$ cat src/rtl/core_bus_arbiter_if.sv
// -----------------------------------------------------------------------------
// core_bus_arbiter_if
//
// Purpose: bundles every bus-level signal around the two-master arbiter into
// one interface. This covers both master request/response channels, the shared
// slave bus and the grant indicator.
//
// Signals:
//   m0_* / m1_* : per-master channel
//                 req, we, address, write_data  -> into the arbiter
//                 ack, read_data, error         -> back to the master
//   cs, we, address, write_data                 : slave bus, driven by arbiter
//   read_data, error                            : slave response, valid while cs=1
//   grant                                       : owner of current/last transaction
//
// Modports:
//   master : the arbiter's view. The arbiter masters the slave bus and
//            answers both requesting masters.
//   slave  : the environment's view. This is the requesting masters together
//            with the addressed slave.
// -----------------------------------------------------------------------------
interface core_bus_arbiter_if #(
  parameter int ADDR_WIDTH = 16,
  parameter int DATA_WIDTH = 32
);

  // master 0 channel
  logic                  m0_req;
  logic                  m0_we;
  logic [ADDR_WIDTH-1:0] m0_address;
  logic [DATA_WIDTH-1:0] m0_write_data;
  logic                  m0_ack;
  logic [DATA_WIDTH-1:0] m0_read_data;
  logic                  m0_error;

  // master 1 channel
  logic                  m1_req;
  logic                  m1_we;
  logic [ADDR_WIDTH-1:0] m1_address;
  logic [DATA_WIDTH-1:0] m1_write_data;
  logic                  m1_ack;
  logic [DATA_WIDTH-1:0] m1_read_data;
  logic                  m1_error;

  // shared slave bus
  logic                  cs;
  logic                  we;
  logic [ADDR_WIDTH-1:0] address;
  logic [DATA_WIDTH-1:0] write_data;
  logic [DATA_WIDTH-1:0] read_data;
  logic                  error;

  // arbitration status
  logic                  grant;

  modport master (
    input  m0_req, m0_we, m0_address, m0_write_data,
    output m0_ack, m0_read_data, m0_error,
    input  m1_req, m1_we, m1_address, m1_write_data,
    output m1_ack, m1_read_data, m1_error,
    output cs, we, address, write_data,
    input  read_data, error,
    output grant
  );

  modport slave (
    output m0_req, m0_we, m0_address, m0_write_data,
    input  m0_ack, m0_read_data, m0_error,
    output m1_req, m1_we, m1_address, m1_write_data,
    input  m1_ack, m1_read_data, m1_error,
    input  cs, we, address, write_data,
    output read_data, error,
    input  grant
  );

endinterface

$ cat src/rtl/core_bus_arbiter.sv
// -----------------------------------------------------------------------------
// core_bus_arbiter
//
// Purpose: two-master, one-slave bus arbiter. Each transaction is a fixed
// three-cycle sequence:
//   IDLE  : sample both requests, pick a winner (round-robin on ties), latch
//           the winner's command
//   ISSUE : drive cs for one cycle; capture the slave response into the
//           winner's read_data/error registers at the closing edge
//   ACK   : pulse the winner's ack for one cycle, then return to IDLE
// This gives a throughput of one transaction every three cycles. Requests that
// arrive while the arbiter is busy are only seen at the next IDLE.
//
// Ports:
//   clk   : single clock, rising edge
//   reset : asynchronous, active-high; forces IDLE, clears all outputs and
//           sets grant=1 so that master 0 wins the first tie
//   bus   : core_bus_arbiter_if.master. It holds both master channels, the
//           slave bus and grant.
//
// ADDR_WIDTH/DATA_WIDTH must match the parameters of the connected interface
// instance.
// -----------------------------------------------------------------------------
module core_bus_arbiter #(
  parameter int ADDR_WIDTH = 16,
  parameter int DATA_WIDTH = 32
) (
  input  logic                 clk,
  input  logic                 reset,
  core_bus_arbiter_if.master   bus
);

  typedef enum logic [1:0] {
    IDLE  = 2'd0,
    ISSUE = 2'd1,
    ACK   = 2'd2
  } state_t;

  state_t state_reg;
  state_t state_next;

  // Latched command of the transaction in flight. These registers also hold
  // their values between transactions, so that the slave address and data
  // stay stable.
  logic                  grant_reg;
  logic                  lat_we_reg;
  logic [ADDR_WIDTH-1:0] addr_reg;
  logic [DATA_WIDTH-1:0] wdata_reg;

  // Master channels gathered into index-addressable form.
  logic [1:0]            req_vec;
  logic [1:0]            we_vec;
  logic [ADDR_WIDTH-1:0] addr_vec  [2];
  logic [DATA_WIDTH-1:0] wdata_vec [2];

  // Decoded FSM outputs.
  logic       start;     // IDLE with at least one request: latch this cycle
  logic       winner;    // master index chosen in IDLE
  logic       cs_int;
  logic [1:0] ack_vec;

  assign req_vec      = {bus.m1_req, bus.m0_req};
  assign we_vec       = {bus.m1_we, bus.m0_we};
  assign addr_vec[0]  = bus.m0_address;
  assign addr_vec[1]  = bus.m1_address;
  assign wdata_vec[0] = bus.m0_write_data;
  assign wdata_vec[1] = bus.m1_write_data;

  // ---------------------------------------------------------------------------
  // FSM state register
  // ---------------------------------------------------------------------------
  always_ff @(posedge clk or posedge reset) begin
    if (reset) begin
      state_reg <= IDLE;
    end else begin
      state_reg <= state_next;
    end
  end

  // ---------------------------------------------------------------------------
  // FSM next-state and outputs
  // ---------------------------------------------------------------------------
  always_comb begin
    state_next = state_reg;
    start      = 1'b0;
    winner     = grant_reg;
    cs_int     = 1'b0;
    ack_vec    = 2'b00;
    case (state_reg)
      IDLE: begin
        if (|req_vec) begin
          start = 1'b1;
          // On a tie, the master that did not own the last transaction wins.
          // With a single requester, req_vec[1] is its index.
          winner     = (&req_vec) ? ~grant_reg : req_vec[1];
          state_next = ISSUE;
        end
      end
      ISSUE: begin
        cs_int     = 1'b1;
        state_next = ACK;
      end
      ACK: begin
        ack_vec    = grant_reg ? 2'b10 : 2'b01;
        state_next = IDLE;
      end
      default: begin
        state_next = IDLE;
      end
    endcase
  end

  // ---------------------------------------------------------------------------
  // Command latch: only the winner's inputs are captured; the loser is ignored
  // ---------------------------------------------------------------------------
  always_ff @(posedge clk or posedge reset) begin
    if (reset) begin
      grant_reg  <= 1'b1;
      lat_we_reg <= 1'b0;
      addr_reg   <= '0;
      wdata_reg  <= '0;
    end else if (start) begin
      grant_reg  <= winner;
      lat_we_reg <= we_vec[winner];
      addr_reg   <= addr_vec[winner];
      wdata_reg  <= wdata_vec[winner];
    end
  end

  // ---------------------------------------------------------------------------
  // Per-master response registers. Each one updates only at the closing edge
  // of its own ISSUE cycle, so the other master's transactions leave it
  // untouched. Read data is captured for writes too.
  // ---------------------------------------------------------------------------
  genvar gi;
  generate
    for (gi = 0; gi < 2; gi++) begin : g_resp
      logic [DATA_WIDTH-1:0] rdata_reg;
      logic                  err_reg;

      always_ff @(posedge clk or posedge reset) begin
        if (reset) begin
          rdata_reg <= '0;
          err_reg   <= 1'b0;
        end else if (cs_int && (grant_reg == 1'(gi))) begin
          rdata_reg <= bus.read_data;
          err_reg   <= bus.error;
        end
      end
    end
  endgenerate

  // ---------------------------------------------------------------------------
  // Output drive
  // ---------------------------------------------------------------------------
  assign bus.cs         = cs_int;
  assign bus.we         = cs_int & lat_we_reg;  // we only asserted with cs
  assign bus.address    = addr_reg;
  assign bus.write_data = wdata_reg;
  assign bus.grant      = grant_reg;

  assign bus.m0_ack       = ack_vec[0];
  assign bus.m0_read_data = g_resp[0].rdata_reg;
  assign bus.m0_error     = g_resp[0].err_reg;

  assign bus.m1_ack       = ack_vec[1];
  assign bus.m1_read_data = g_resp[1].rdata_reg;
  assign bus.m1_error     = g_resp[1].err_reg;

endmodule

$ cat src/flat_wrapper.sv
// flat-port wrapper written by rule: the top's interface ports become plain ports
module core_bus_arbiter_flat 
#(
  parameter int ADDR_WIDTH = 16,
  parameter int DATA_WIDTH = 32
)
  (clk, reset, bus_m0_req, bus_m0_we, bus_m0_address, bus_m0_write_data, bus_m0_ack, bus_m0_read_data, bus_m0_error, bus_m1_req, bus_m1_we, bus_m1_address, bus_m1_write_data, bus_m1_ack, bus_m1_read_data, bus_m1_error, bus_cs, bus_we, bus_address, bus_write_data, bus_read_data, bus_error, bus_grant);
  core_bus_arbiter_if #(.ADDR_WIDTH(ADDR_WIDTH), .DATA_WIDTH(DATA_WIDTH)) bus_i ();
  input  logic clk;
  input  logic reset;
  input wire logic [$bits(bus_i.m0_req)-1:0] bus_m0_req;
  input wire logic [$bits(bus_i.m0_we)-1:0] bus_m0_we;
  input wire logic [$bits(bus_i.m0_address)-1:0] bus_m0_address;
  input wire logic [$bits(bus_i.m0_write_data)-1:0] bus_m0_write_data;
  output wire logic [$bits(bus_i.m0_ack)-1:0] bus_m0_ack;
  output wire logic [$bits(bus_i.m0_read_data)-1:0] bus_m0_read_data;
  output wire logic [$bits(bus_i.m0_error)-1:0] bus_m0_error;
  input wire logic [$bits(bus_i.m1_req)-1:0] bus_m1_req;
  input wire logic [$bits(bus_i.m1_we)-1:0] bus_m1_we;
  input wire logic [$bits(bus_i.m1_address)-1:0] bus_m1_address;
  input wire logic [$bits(bus_i.m1_write_data)-1:0] bus_m1_write_data;
  output wire logic [$bits(bus_i.m1_ack)-1:0] bus_m1_ack;
  output wire logic [$bits(bus_i.m1_read_data)-1:0] bus_m1_read_data;
  output wire logic [$bits(bus_i.m1_error)-1:0] bus_m1_error;
  output wire logic [$bits(bus_i.cs)-1:0] bus_cs;
  output wire logic [$bits(bus_i.we)-1:0] bus_we;
  output wire logic [$bits(bus_i.address)-1:0] bus_address;
  output wire logic [$bits(bus_i.write_data)-1:0] bus_write_data;
  input wire logic [$bits(bus_i.read_data)-1:0] bus_read_data;
  input wire logic [$bits(bus_i.error)-1:0] bus_error;
  output wire logic [$bits(bus_i.grant)-1:0] bus_grant;
  assign bus_i.m0_req = bus_m0_req;
  assign bus_i.m0_we = bus_m0_we;
  assign bus_i.m0_address = bus_m0_address;
  assign bus_i.m0_write_data = bus_m0_write_data;
  assign bus_m0_ack = bus_i.m0_ack;
  assign bus_m0_read_data = bus_i.m0_read_data;
  assign bus_m0_error = bus_i.m0_error;
  assign bus_i.m1_req = bus_m1_req;
  assign bus_i.m1_we = bus_m1_we;
  assign bus_i.m1_address = bus_m1_address;
  assign bus_i.m1_write_data = bus_m1_write_data;
  assign bus_m1_ack = bus_i.m1_ack;
  assign bus_m1_read_data = bus_i.m1_read_data;
  assign bus_m1_error = bus_i.m1_error;
  assign bus_cs = bus_i.cs;
  assign bus_we = bus_i.we;
  assign bus_address = bus_i.address;
  assign bus_write_data = bus_i.write_data;
  assign bus_i.read_data = bus_read_data;
  assign bus_i.error = bus_error;
  assign bus_grant = bus_i.grant;
  core_bus_arbiter #(.ADDR_WIDTH(ADDR_WIDTH), .DATA_WIDTH(DATA_WIDTH)) u_core (.clk(clk), .reset(reset), .bus(bus_i));
endmodule
$ cat config.mk
export PLATFORM = asap7
export DESIGN_NAME = core_bus_arbiter_flat
export DESIGN_NICKNAME = d
export VERILOG_FILES = /design/src/rtl/core_bus_arbiter_if.sv /design/src/rtl/core_bus_arbiter.sv /design/src/flat_wrapper.sv
export SDC_FILE = /design/constraint.sdc
export NUM_CORES = 1
export LEC_CHECK = 0
export ABC_AREA = 1
export BUFFER_PORTS_ARGS = -buffer_cell BUFx2_ASAP7_75t_R
export CORE_MARGIN = 1.2
export CORE_UTILIZATION = 45
export CORNER = WC
export CTS_BUF_LIST = BUFx4_ASAP7_75t_R
export DETAILED_ROUTE_END_ITERATION = 10
export GPL_TIMING_DRIVEN = 0
export MAX_ROUTING_LAYER = M5
export PLACE_DENSITY = 0.79
export REMOVE_ABC_BUFFERS = 1
export SLEW_MARGIN = 20
export SYNTH_ARGS = -nofsm -noshare
export SYNTH_HDL_FRONTEND = slang
export SYNTH_SLANG_ARGS = --single-unit
$ cat constraint.sdc
# times in ps, capacitances in fF
create_clock -name clk -period 1710 [get_ports clk]
set_input_delay 342 -clock clk [delete_from_list [all_inputs] [get_ports clk]]
set_output_delay 342 -clock clk [all_outputs]
set_load 1 [all_outputs]
## Yosys cells after proc, flatten, opt, wreduce, memory -nomap -nowiden

Index checks and enable logic that the tools add are counted.

- Magnitude comparators: 2
- Equality and inequality tests: 3
- Multiplexer cells: 18
- Bitwise gates (word level): 3
- Reductions and logical operators: 5

Operators by type and width:

| cell | number |
|---|---|
| 32-bit 2-to-1 mux | 3 |
| 16-bit 2-to-1 mux | 3 |
| 1-bit 2-to-1 mux | 8 |
| 2-bit 2-to-1 mux | 3 |
| 2-bit one-hot mux with 2 select lines | 1 |
| 2-bit by 1-bit == test with 1-bit output, second input constant | 1 |
| 2-bit == test, second input constant | 1 |
| 2-bit greater-or-equal comparator, second input constant | 1 |
| 1-bit logical AND | 2 |
| 2-bit zero test | 1 |
| 1-bit by 2-bit < comparator with 1-bit output, second input constant | 1 |
| 2-bit by 1-bit inequality test with 1-bit output, second input constant | 1 |
| 1-bit inverter with 2-bit output | 1 |
| 2-bit AND reduction | 1 |
| 2-bit OR reduction | 1 |
| 1-bit AND | 1 |
| 1-bit inverter | 1 |

- Flip-flop bits (word level): 118
- Bits of input ports: 135
- Word-level logic and storage cells: 40

## Logic depth before layout (Yosys ltp)

Gate-level depths: netlist of run 1.

- Word-level depth: 8
- Mapped depth: 7

## Least setup slack after synthesis of run 1

Ideal clock, no wire load.

- Path kind: input-to-reg
- Start point: in bus_m1_req
- End point: reg u_core.addr_reg[0] (netlist: u_core.bus.address[0])
- Data arrival time: 541.4 ps
- Data required time: 1673.6 ps
- Slack: 1132.2 ps
- Stages on the path: 6
- Buffers on the path: 2
- Cells stage by stage: OR2x2 > NAND2x2 > BUFx3 > BUFx3 > AOI21x1 > AOI21x1

- Word-level cells in the longest chain between the ends: 8
- Elaborated cells between the ends (all ways): 11

Ends and longest elaborated chain:

| element | line | source |
|---|---|---|
| start, declared | flat_wrapper.sv:18 | `input wire logic [$bits(bus_i.m1_req)-1:0] bus_m1_req;` |
| 2-bit AND reduction | core_bus_arbiter.sv:95 | `winner = (&req_vec) ? ~grant_reg : req_vec[1];` |
| 1-bit 2-to-1 mux | core_bus_arbiter.sv:95 |  |
| 1-bit 2-to-1 mux | core_bus_arbiter.sv:91 | `if (\|req_vec) begin` |
| 1-bit 2-to-1 mux | core_bus_arbiter.sv:89 | `case (state_reg)` |
| 1-bit inverter with 2-bit output (not written as such) | core_bus_arbiter.sv:125 | `addr_reg <= addr_vec[winner];` |
| 16-bit 2-to-1 mux (not written as such) (3 in series) | core_bus_arbiter.sv:125 |  |
| end signal, assigned | core_bus_arbiter.sv:125 |  |
| end, declared | core_bus_arbiter.sv:47 | `logic [ADDR_WIDTH-1:0] addr_reg;` |

Several ways; a longest one is shown, not always the timed one. The select of a mux whose other input is x is not followed.
A chain may end at the register's enable or synchronous reset.

## Worst setup path after layout of run 1

- Start point: reg u_core.state_reg[1]
- End point: out bus_m1_ack

- Word-level cells in the longest chain between the ends: 2

Ends and longest elaborated chain:

| element | line | source |
|---|---|---|
| start, declared | core_bus_arbiter.sv:39 | `state_t state_reg;` |
| start signal, assigned | core_bus_arbiter.sv:76 | `state_reg <= state_next;` |
| 2-bit == test | core_bus_arbiter.sv:89 |  |
| 2-bit 2-to-1 mux | core_bus_arbiter.sv:89 |  |
| end, declared | flat_wrapper.sv:22 | `output wire logic [$bits(bus_i.m1_ack)-1:0] bus_m1_ack;` |

No other way between the ends.

==> run_results.csv, run 1 <==
group,metric,value,unit
setup_path,reg2reg_slack,1156,ps
timing,drv_slew,0,
setup_path,path_cells,"INVx1 -> AND3x1 -> BUFx2",
setup_path,worstPathMaxFanout,6,
floorplan,fp.dieW,16.4,um
floorplan,start_util,46.0,%
timing,tightestPinTransition,245,ps
setup_path,cp_num_cells,3,
finish,multi_input_area,34.8,um^2
clock_tree,cts.htree.levels,4,
finish,n_fill_cell,1041,
detailed_routing,wire_per_inst,1.86,um
logic_synthesis,synth_async_sr_flop_share,100,%
logic_synthesis,synth_area_leaders,"DFFASRHQNx1 51%, AOI21x1 13%, NOR2x1 6.8%, OAI21x1 6.6%, AO21x1 6.5%",
placed_design,gp_congestion,0.578,
worst_hold_path,whs_endpoint,"u_core.lat_we_reg$_DFFE_PP0P_",
setup_path,r2r-start,"u_core.state_reg[0]$_DFFE_PP0P_",
clock_tree,insertion_delay,107,ps
logic_synthesis,synth_top_area_cell,"DFFASRHQNx1",
detailed_routing,num_vias,6685,
setup_path,worstPathArrival,363,ps
finish,seqCellArea,44.7,um^2
floorplan,dieArea,269,um^2
logic_synthesis,synth_commonest_cells,"119 x INVx1, 118 x DFFASRHQNx1, 100 x AOI21x1",
detailed_routing,viasPerCell,5.87,
floorplan,fp.dieH,16.4,um
logic_synthesis,ys_seq_area_share,50.7,%
outcome,outcome,"finished, final reports clean",
logic_synthesis,synth_top_cell_area_share,50.7,%
logic_synthesis,ys_ff_latch,118,
finish,areaGrowthSynthToFinish,38.3,%
placed_design,port_buffers,253,
placed_design,pre_cts_slack,938,ps
detailed_routing,routed_wl,2120,um
detailed_routing,drtAntennaViolNets,0,
finish,layout-drive-gt1-share,37.7,%
pwr,ir_worst_vdd,0.00104,V
clock_tree,clk_pin_slew,36,ps
floorplan,io_pins,254,
timing,layout_min_cycle_time,705,ps
timing,fin_crit_sh,41.2,%
setup_path,worst_r2r_path_depth,9,
detailed_routing,drtIter0Drc,174,
logic_synthesis,synth.most_common_cell,"INVx1",
timing,finalClockSkew,7.52,ps
detailed_routing,drt-pass1-iter-count,2,
setup_path,crit_type,"register to output port",
clock_tree,cts-hold-fix-buffers,0,
clock_tree,cts_setup_buffers,0,
setup_path,crit_slowest_cell,"DFFASRHQNx1",
setup_path,critPathMaxStageDelay,126,ps
pwr,p_leak,1170,nW
worst_hold_path,holdPathStages,2,
clock_tree,cts_buffers,17,
setup_path,timing.critical_path.buf_inv,2,
global_route,grt_pass1_vias,6593,
timing,hold_viol_final,0,
floorplan,core,192,um^2
logic_synthesis,synth_area,88.3,um^2
placed_design,hpwl,1760,um
job,drv_cap,0,
timing,rsz0062_at_grt,"no",
detailed_routing,drc,0,
logic_synthesis,synthFlopType,"DFFASRHQNx1",
timing,setup-violations-final,0,
logic_synthesis,yosysWarnings,1,
floorplan,rows,51,
clock_tree,clock_path_buffers,2,
pwr,power-per-cell-area,3360,nW/um^2
setup_path,critPathTopFamily,"flip-flops",
clock_tree,root_buffer,"BUFx4",
clock_tree,cts_tree,"done",
global_route,grt_overflow,0,
clock_tree,cts.repair.resized,0,
finish,insertedDiodeCount,0,
pwr,p_total,411,uW
worst_hold_path,hold_start,"u_core.lat_we_reg$_DFFE_PP0P_",
timing,fmax,1.42,GHz
global_route,grt_pass1_wl,3380,um
setup_path,r2r_end,"u_core.bus.write_data[12]$_DFFE_PP0P_",
timing,tns,0,ps
timing,setup_ws,1005,ps
clock_tree,cts_sinks,118,
logic_synthesis,syn_inst,625,
setup_path,cp.required,1368,ps
logic_synthesis,syn_avg_cell_area,0.141,um^2
setup_path,worstSetupStartpointType,"register",
timing,relSlewSlack,23.6,%
worst_hold_path,hp-class,"register to register",
global_route,grt_start_max_net_pins,50,
setup_path,critPathCaptureType,"output port",
logic_synthesis,ys_types,20,
global_route,grt_use_total,12.8,%
finish,nets,1158,
-- cell type report --
cell class,instances,share of cell area (%)
tie,118,4.23
clock inverter,15,1.42
multi-input combinational,345,28.5
sequential,118,36.6
clock buffer,17,1.42
tap,102,2.44
timing repair buffer,302,21.0
inverter,121,4.41
-- layer usage --
metal	track usage [%]	vias to the layer above	routed length, um
M1	-	2624	-
M3	17.0	480	872
M5	3.69	0	117
M4	6.55	112	371
M7	-	-	0
M6	-	0	0
M2	22.0	3469	756
-- placed cells by master (no fill, tap or decap), types with 2 or more instances in the layout --
cell type    count
BUFx4f          23
AND3x1           5
BUFx2          253
AO21x1          66
INVx3            4
BUFx4           17
INVx1          118
OAI21x1         50
NOR2x1          69
INVx2            2
BUFx3            5
AOI21x1        100
DFFASRHQNx1    118
BUFx6f          12
INVx5            2
BUFx10           4
TIEHIx1        118
AND2x2          50
INVx6            5
BUFx16f          3
INVx4            3
-- cell families (layout without fill, tap and decap cells) --
family                 count (synthesis)  count (layout)  synth area share [%]
AO/OA/AOI/OAI                        216             216                  26.3
AND/OR/NAND/NOR                      129             129                  13.0
flip-flops                           118             118                  50.7
other                                  1             118                0.0495
buffers and inverters                161             455                  9.91
-- worst max-delay path by stage --
| stage | slack [ps] | from | to |
|---|---|---|---|
| floorplan | 650 | reset | u_core.bus.grant$_DFFE_PP1P_ |
| global placement | 420 | reset | u_core.bus.grant$_DFFE_PP1P_ |
| detailed placement | 938 | bus_m0_req | u_core.bus.write_data[0]$_DFFE_PP0P_ |
| CTS | 997 | u_core.state_reg[1]$_DFFE_PP0P_ | bus_m1_ack |
| global route | 981 | u_core.state_reg[1]$_DFFE_PP0P_ | bus_m1_ack |
| finish | 1005 | u_core.state_reg[1]$_DFFE_PP0P_ | bus_m1_ack |
-- power by group --
group	internal [mW]	switching [mW]	leakage, nW
Combinational	0.115	0.115	829
Clock	0.0183	0.0288	54.1
Sequential	0.112	0.0209	283
-- through the flow --
step	instance area, um^2	hold WS (ps)	instances	utilization, %
floorplan	90.0	100	702	-
global placement	111	102	1057	58.1
detailed placement	119	102	1106	61.8
CTS	122	102	1138	63.6
global route	122	105	1138	63.6
finish	122	101	1138	63.6
-- worst register-to-register path, stage delays in order, from the launching register on --
cell and delay (ps):
DFFASRHQNx1 134, AND2x4 56, NAND2x2 32, BUFx10 52, BUFx10 50, BUFx10 50, BUFx6f 42, BUFx10 51
AND2x2 39, AOI21x1 18
Note: power is estimated with default switching activity, not from simulation.
==> run 2: changes to the inputs <==
--- a/config.mk
+++ b/config.mk
@@ -14,7 +14,7 @@
 export DETAILED_ROUTE_END_ITERATION = 10
 export GPL_TIMING_DRIVEN = 0
 export MAX_ROUTING_LAYER = M5
-export PLACE_DENSITY = 0.79
+export PLACE_DENSITY = 0.82
 export REMOVE_ABC_BUFFERS = 1
 export SLEW_MARGIN = 20
 export SYNTH_ARGS = -nofsm -noshare
==> constraint.sdc (replaced) <==
# times in ps, capacitances in fF
create_clock -name clk -period 620 [get_ports clk]
set_input_delay 124 -clock clk [delete_from_list [all_inputs] [get_ports clk]]
set_output_delay 124 -clock clk [all_outputs]
set_load 1 [all_outputs]
==> run 2 against run 1 <==
Combinational power increased to 2.8 times the previous value. Via count grew 2.6%. Flip-flop and latch count unchanged. Die area is the same. Design area hardly changed. Register-to-register slack lost 1100 ps. Critical path depth is 10 higher. First-iteration DRC count decreased by 26%. Largest power group unchanged. Setup slack worse by 980 ps. Clock power increased to 2.6 times the previous value.
==> run_results.csv, run 2 (same netlist as run 1, synthesis figures left out) <==
group,metric,value,unit
finish,n_fill_cell,1007,
clock_tree,cts_buffers,17,
timing,setup_ws,26.5,ps
setup_path,crit_type,"register to register",
timing,layout_min_cycle_time,594,ps
placed_design,gp_congestion,0.579,
pwr,p_leak,1170,nW
setup_path,crit_slowest_cell,"DFFASRHQNx1",
timing,tns,0,ps
detailed_routing,num_vias,6856,
finish,layout_commonest_cell,"BUFx2",
job,drv_cap,0,
clock_tree,clock_path_buffers,2,
floorplan,fp.dieW,16.4,um
timing,fmax,1.68,GHz
worst_hold_path,hp-class,"primary input to asynchronous set/reset pin",
clock_tree,cts.htree.levels,4,
timing,finalClockSkew,8.45,ps
setup_path,timing.critical_path.buf_inv,8,
timing,rsz0062_at_grt,"no",
timing,fin_crit_sh,95.7,%
placed_design,hpwl,1770,um
pwr,power-per-cell-area,9230,nW/um^2
setup_path,path_cells,"BUFx2 -> AND2x2 -> OAI21x1 -> NAND2x1 -> BUFx3 -> BUFx6f -> BUFx6f -> BUFx4f -> BUFx4f -> BUFx3 -> BUFx4f -> AOI21x1 -> AOI21x1",
detailed_routing,drtAntennaViolNets,0,
global_route,grt_start_max_net_pins,50,
detailed_routing,drt-pass1-iter-count,4,
finish,insertedDiodeCount,0,
finish,final_area,122,um^2
timing,tightestPinTransition,233,ps
timing,hold_viol_final,0,
setup_path,worstSetupStartpointType,"register",
finish,multi_input_area,34.8,um^2
floorplan,start_util,46.0,%
setup_path,critPathCaptureType,"register",
finish,areaGrowthSynthToFinish,38.3,%
clock_tree,root_buffer,"BUFx4",
timing,relSlewSlack,27.0,%
global_route,grt_overflow,0,
detailed_routing,routed_wl,2140,um
setup_path,cp.required,697,ps
detailed_routing,drtIter0Drc,128,
timing,drv_slew,0,
clock_tree,cts_tree,"done",
finish,layout-drive-gt1-share,37.9,%
global_route,grt_pass1_vias,6685,
setup_path,critPathMaxStageDelay,106,ps
setup_path,crit_path_frequent_cell,"BUFx4f",
placed_design,placed_cell_area,119,um^2
finish,final_cell_mix,"257 x BUFx2, 118 x INVx1, 118 x DFFASRHQNx1, 118 x TIEHIx1, 100 x AOI21x1",
clock_tree,insertion_delay,107,ps
finish,nets,1162,
pwr,ir_worst_vdd,0.00240,V
placed_design,port_buffers,253,
detailed_routing,drc,0,
clock_tree,cts_sinks,118,
floorplan,io_pins,254,
timing,setup-violations-final,0,
floorplan,dieArea,269,um^2
detailed_routing,wire_per_inst,1.88,um
setup_path,critPathTopFamily,"buffers and inverters",
setup_path,worstPathMaxFanout,7,
floorplan,core,192,um^2
global_route,grt_use_total,12.9,%
floorplan,fp.dieH,16.4,um
clock_tree,clk_pin_slew,36,ps
finish,seqCellArea,44.7,um^2
outcome,outcome,"finished, final reports clean",
floorplan,rows,51,
detailed_routing,viasPerCell,6.01,
global_route,grt_pass1_wl,3420,um
setup_path,worstPathArrival,670,ps
placed_design,pre_cts_slack,-45.8,ps
-- run 2: cell types whose count changed in the layout (fill, tap and decap cells not counted), moves of 2 or more --
cell,delta
BUFx2,+4
BUFx10,+2
BUFx3,+3
INVx5,+3
INVx4,-2
BUFx4f,-6
BUFx12f,+3
INVx6,-3
BUFx16f,-2
-- run 2: cell type report --
| type | instances | area share [%] |
|---|---|---|
| Clock buffer | 17 | 1.42 |
| Clock inverter | 14 | 1.21 |
| Inverter | 121 | 4.40 |
| Multi-Input combinational cell | 345 | 28.5 |
| Sequential cell | 118 | 36.6 |
| Tap cell | 102 | 2.43 |
| Tie cell | 118 | 4.23 |
| Timing Repair Buffer | 306 | 21.2 |
-- run 2: metrics by stage --
step                      hold slack (ps)  util [%]  power (mW)  instances
final                                26.5      63.7        1.13       1141
after CTS                            21.3      63.7        1.13       1141
after detailed placement              102      61.8        1.01       1106
after global routing                 15.5      63.7        1.18       1141
after floorplan                       100         -       0.808        702
after global placement                102      58.1       0.971       1057
-- run 2: layer usage --
metal  vias to the layer above  routed length [um]  track usage, %
M7                           -                   0               -
M6                           0                   0               -
M5                           0                 109            3.40
M4                         107                 431            7.55
M3                         508                 907            17.4
M2                        3610                 693            21.2
M1                        2631                   -               -
-- run 2: path summary, 6_finish.rpt --
path / to / slack [ps] / from / cells past startpoint
max: u_core.bus.write_data[14]$_DFFE_PP0P_ / 26 / u_core.bus.grant$_DFFE_PP1P_ / 13
min: u_core.bus.m0_read_data[28]$_DFFE_PP0P_ / 27 / reset / 2
max reg2reg: u_core.bus.write_data[14]$_DFFE_PP0P_ / 26 / u_core.bus.grant$_DFFE_PP1P_ / 13
min reg2reg: u_core.bus.address[5]$_DFFE_PP0P_ / 101 / u_core.bus.address[5]$_DFFE_PP0P_ / 2
max in group asynchronous: u_core.bus.write_data[19]$_DFFE_PP0P_ / 359 / reset / 7
min in group clk: u_core.bus.address[15]$_DFFE_PP0P_ / 34 / bus_m0_address[15] / 3
-- run 2: repair_timing --
action	4_1_cts	5_1_grt
setup endpoints to repair	15	0
resized for setup	0	0
setup buffers	4	0
hold buffers	0	0
-- run 2: power by group --
part,switching [mW],internal [mW]
Clock,0.0750,0.0481
Sequential,0.0548,0.308
Combinational,0.320,0.319
Total,0.450,0.676
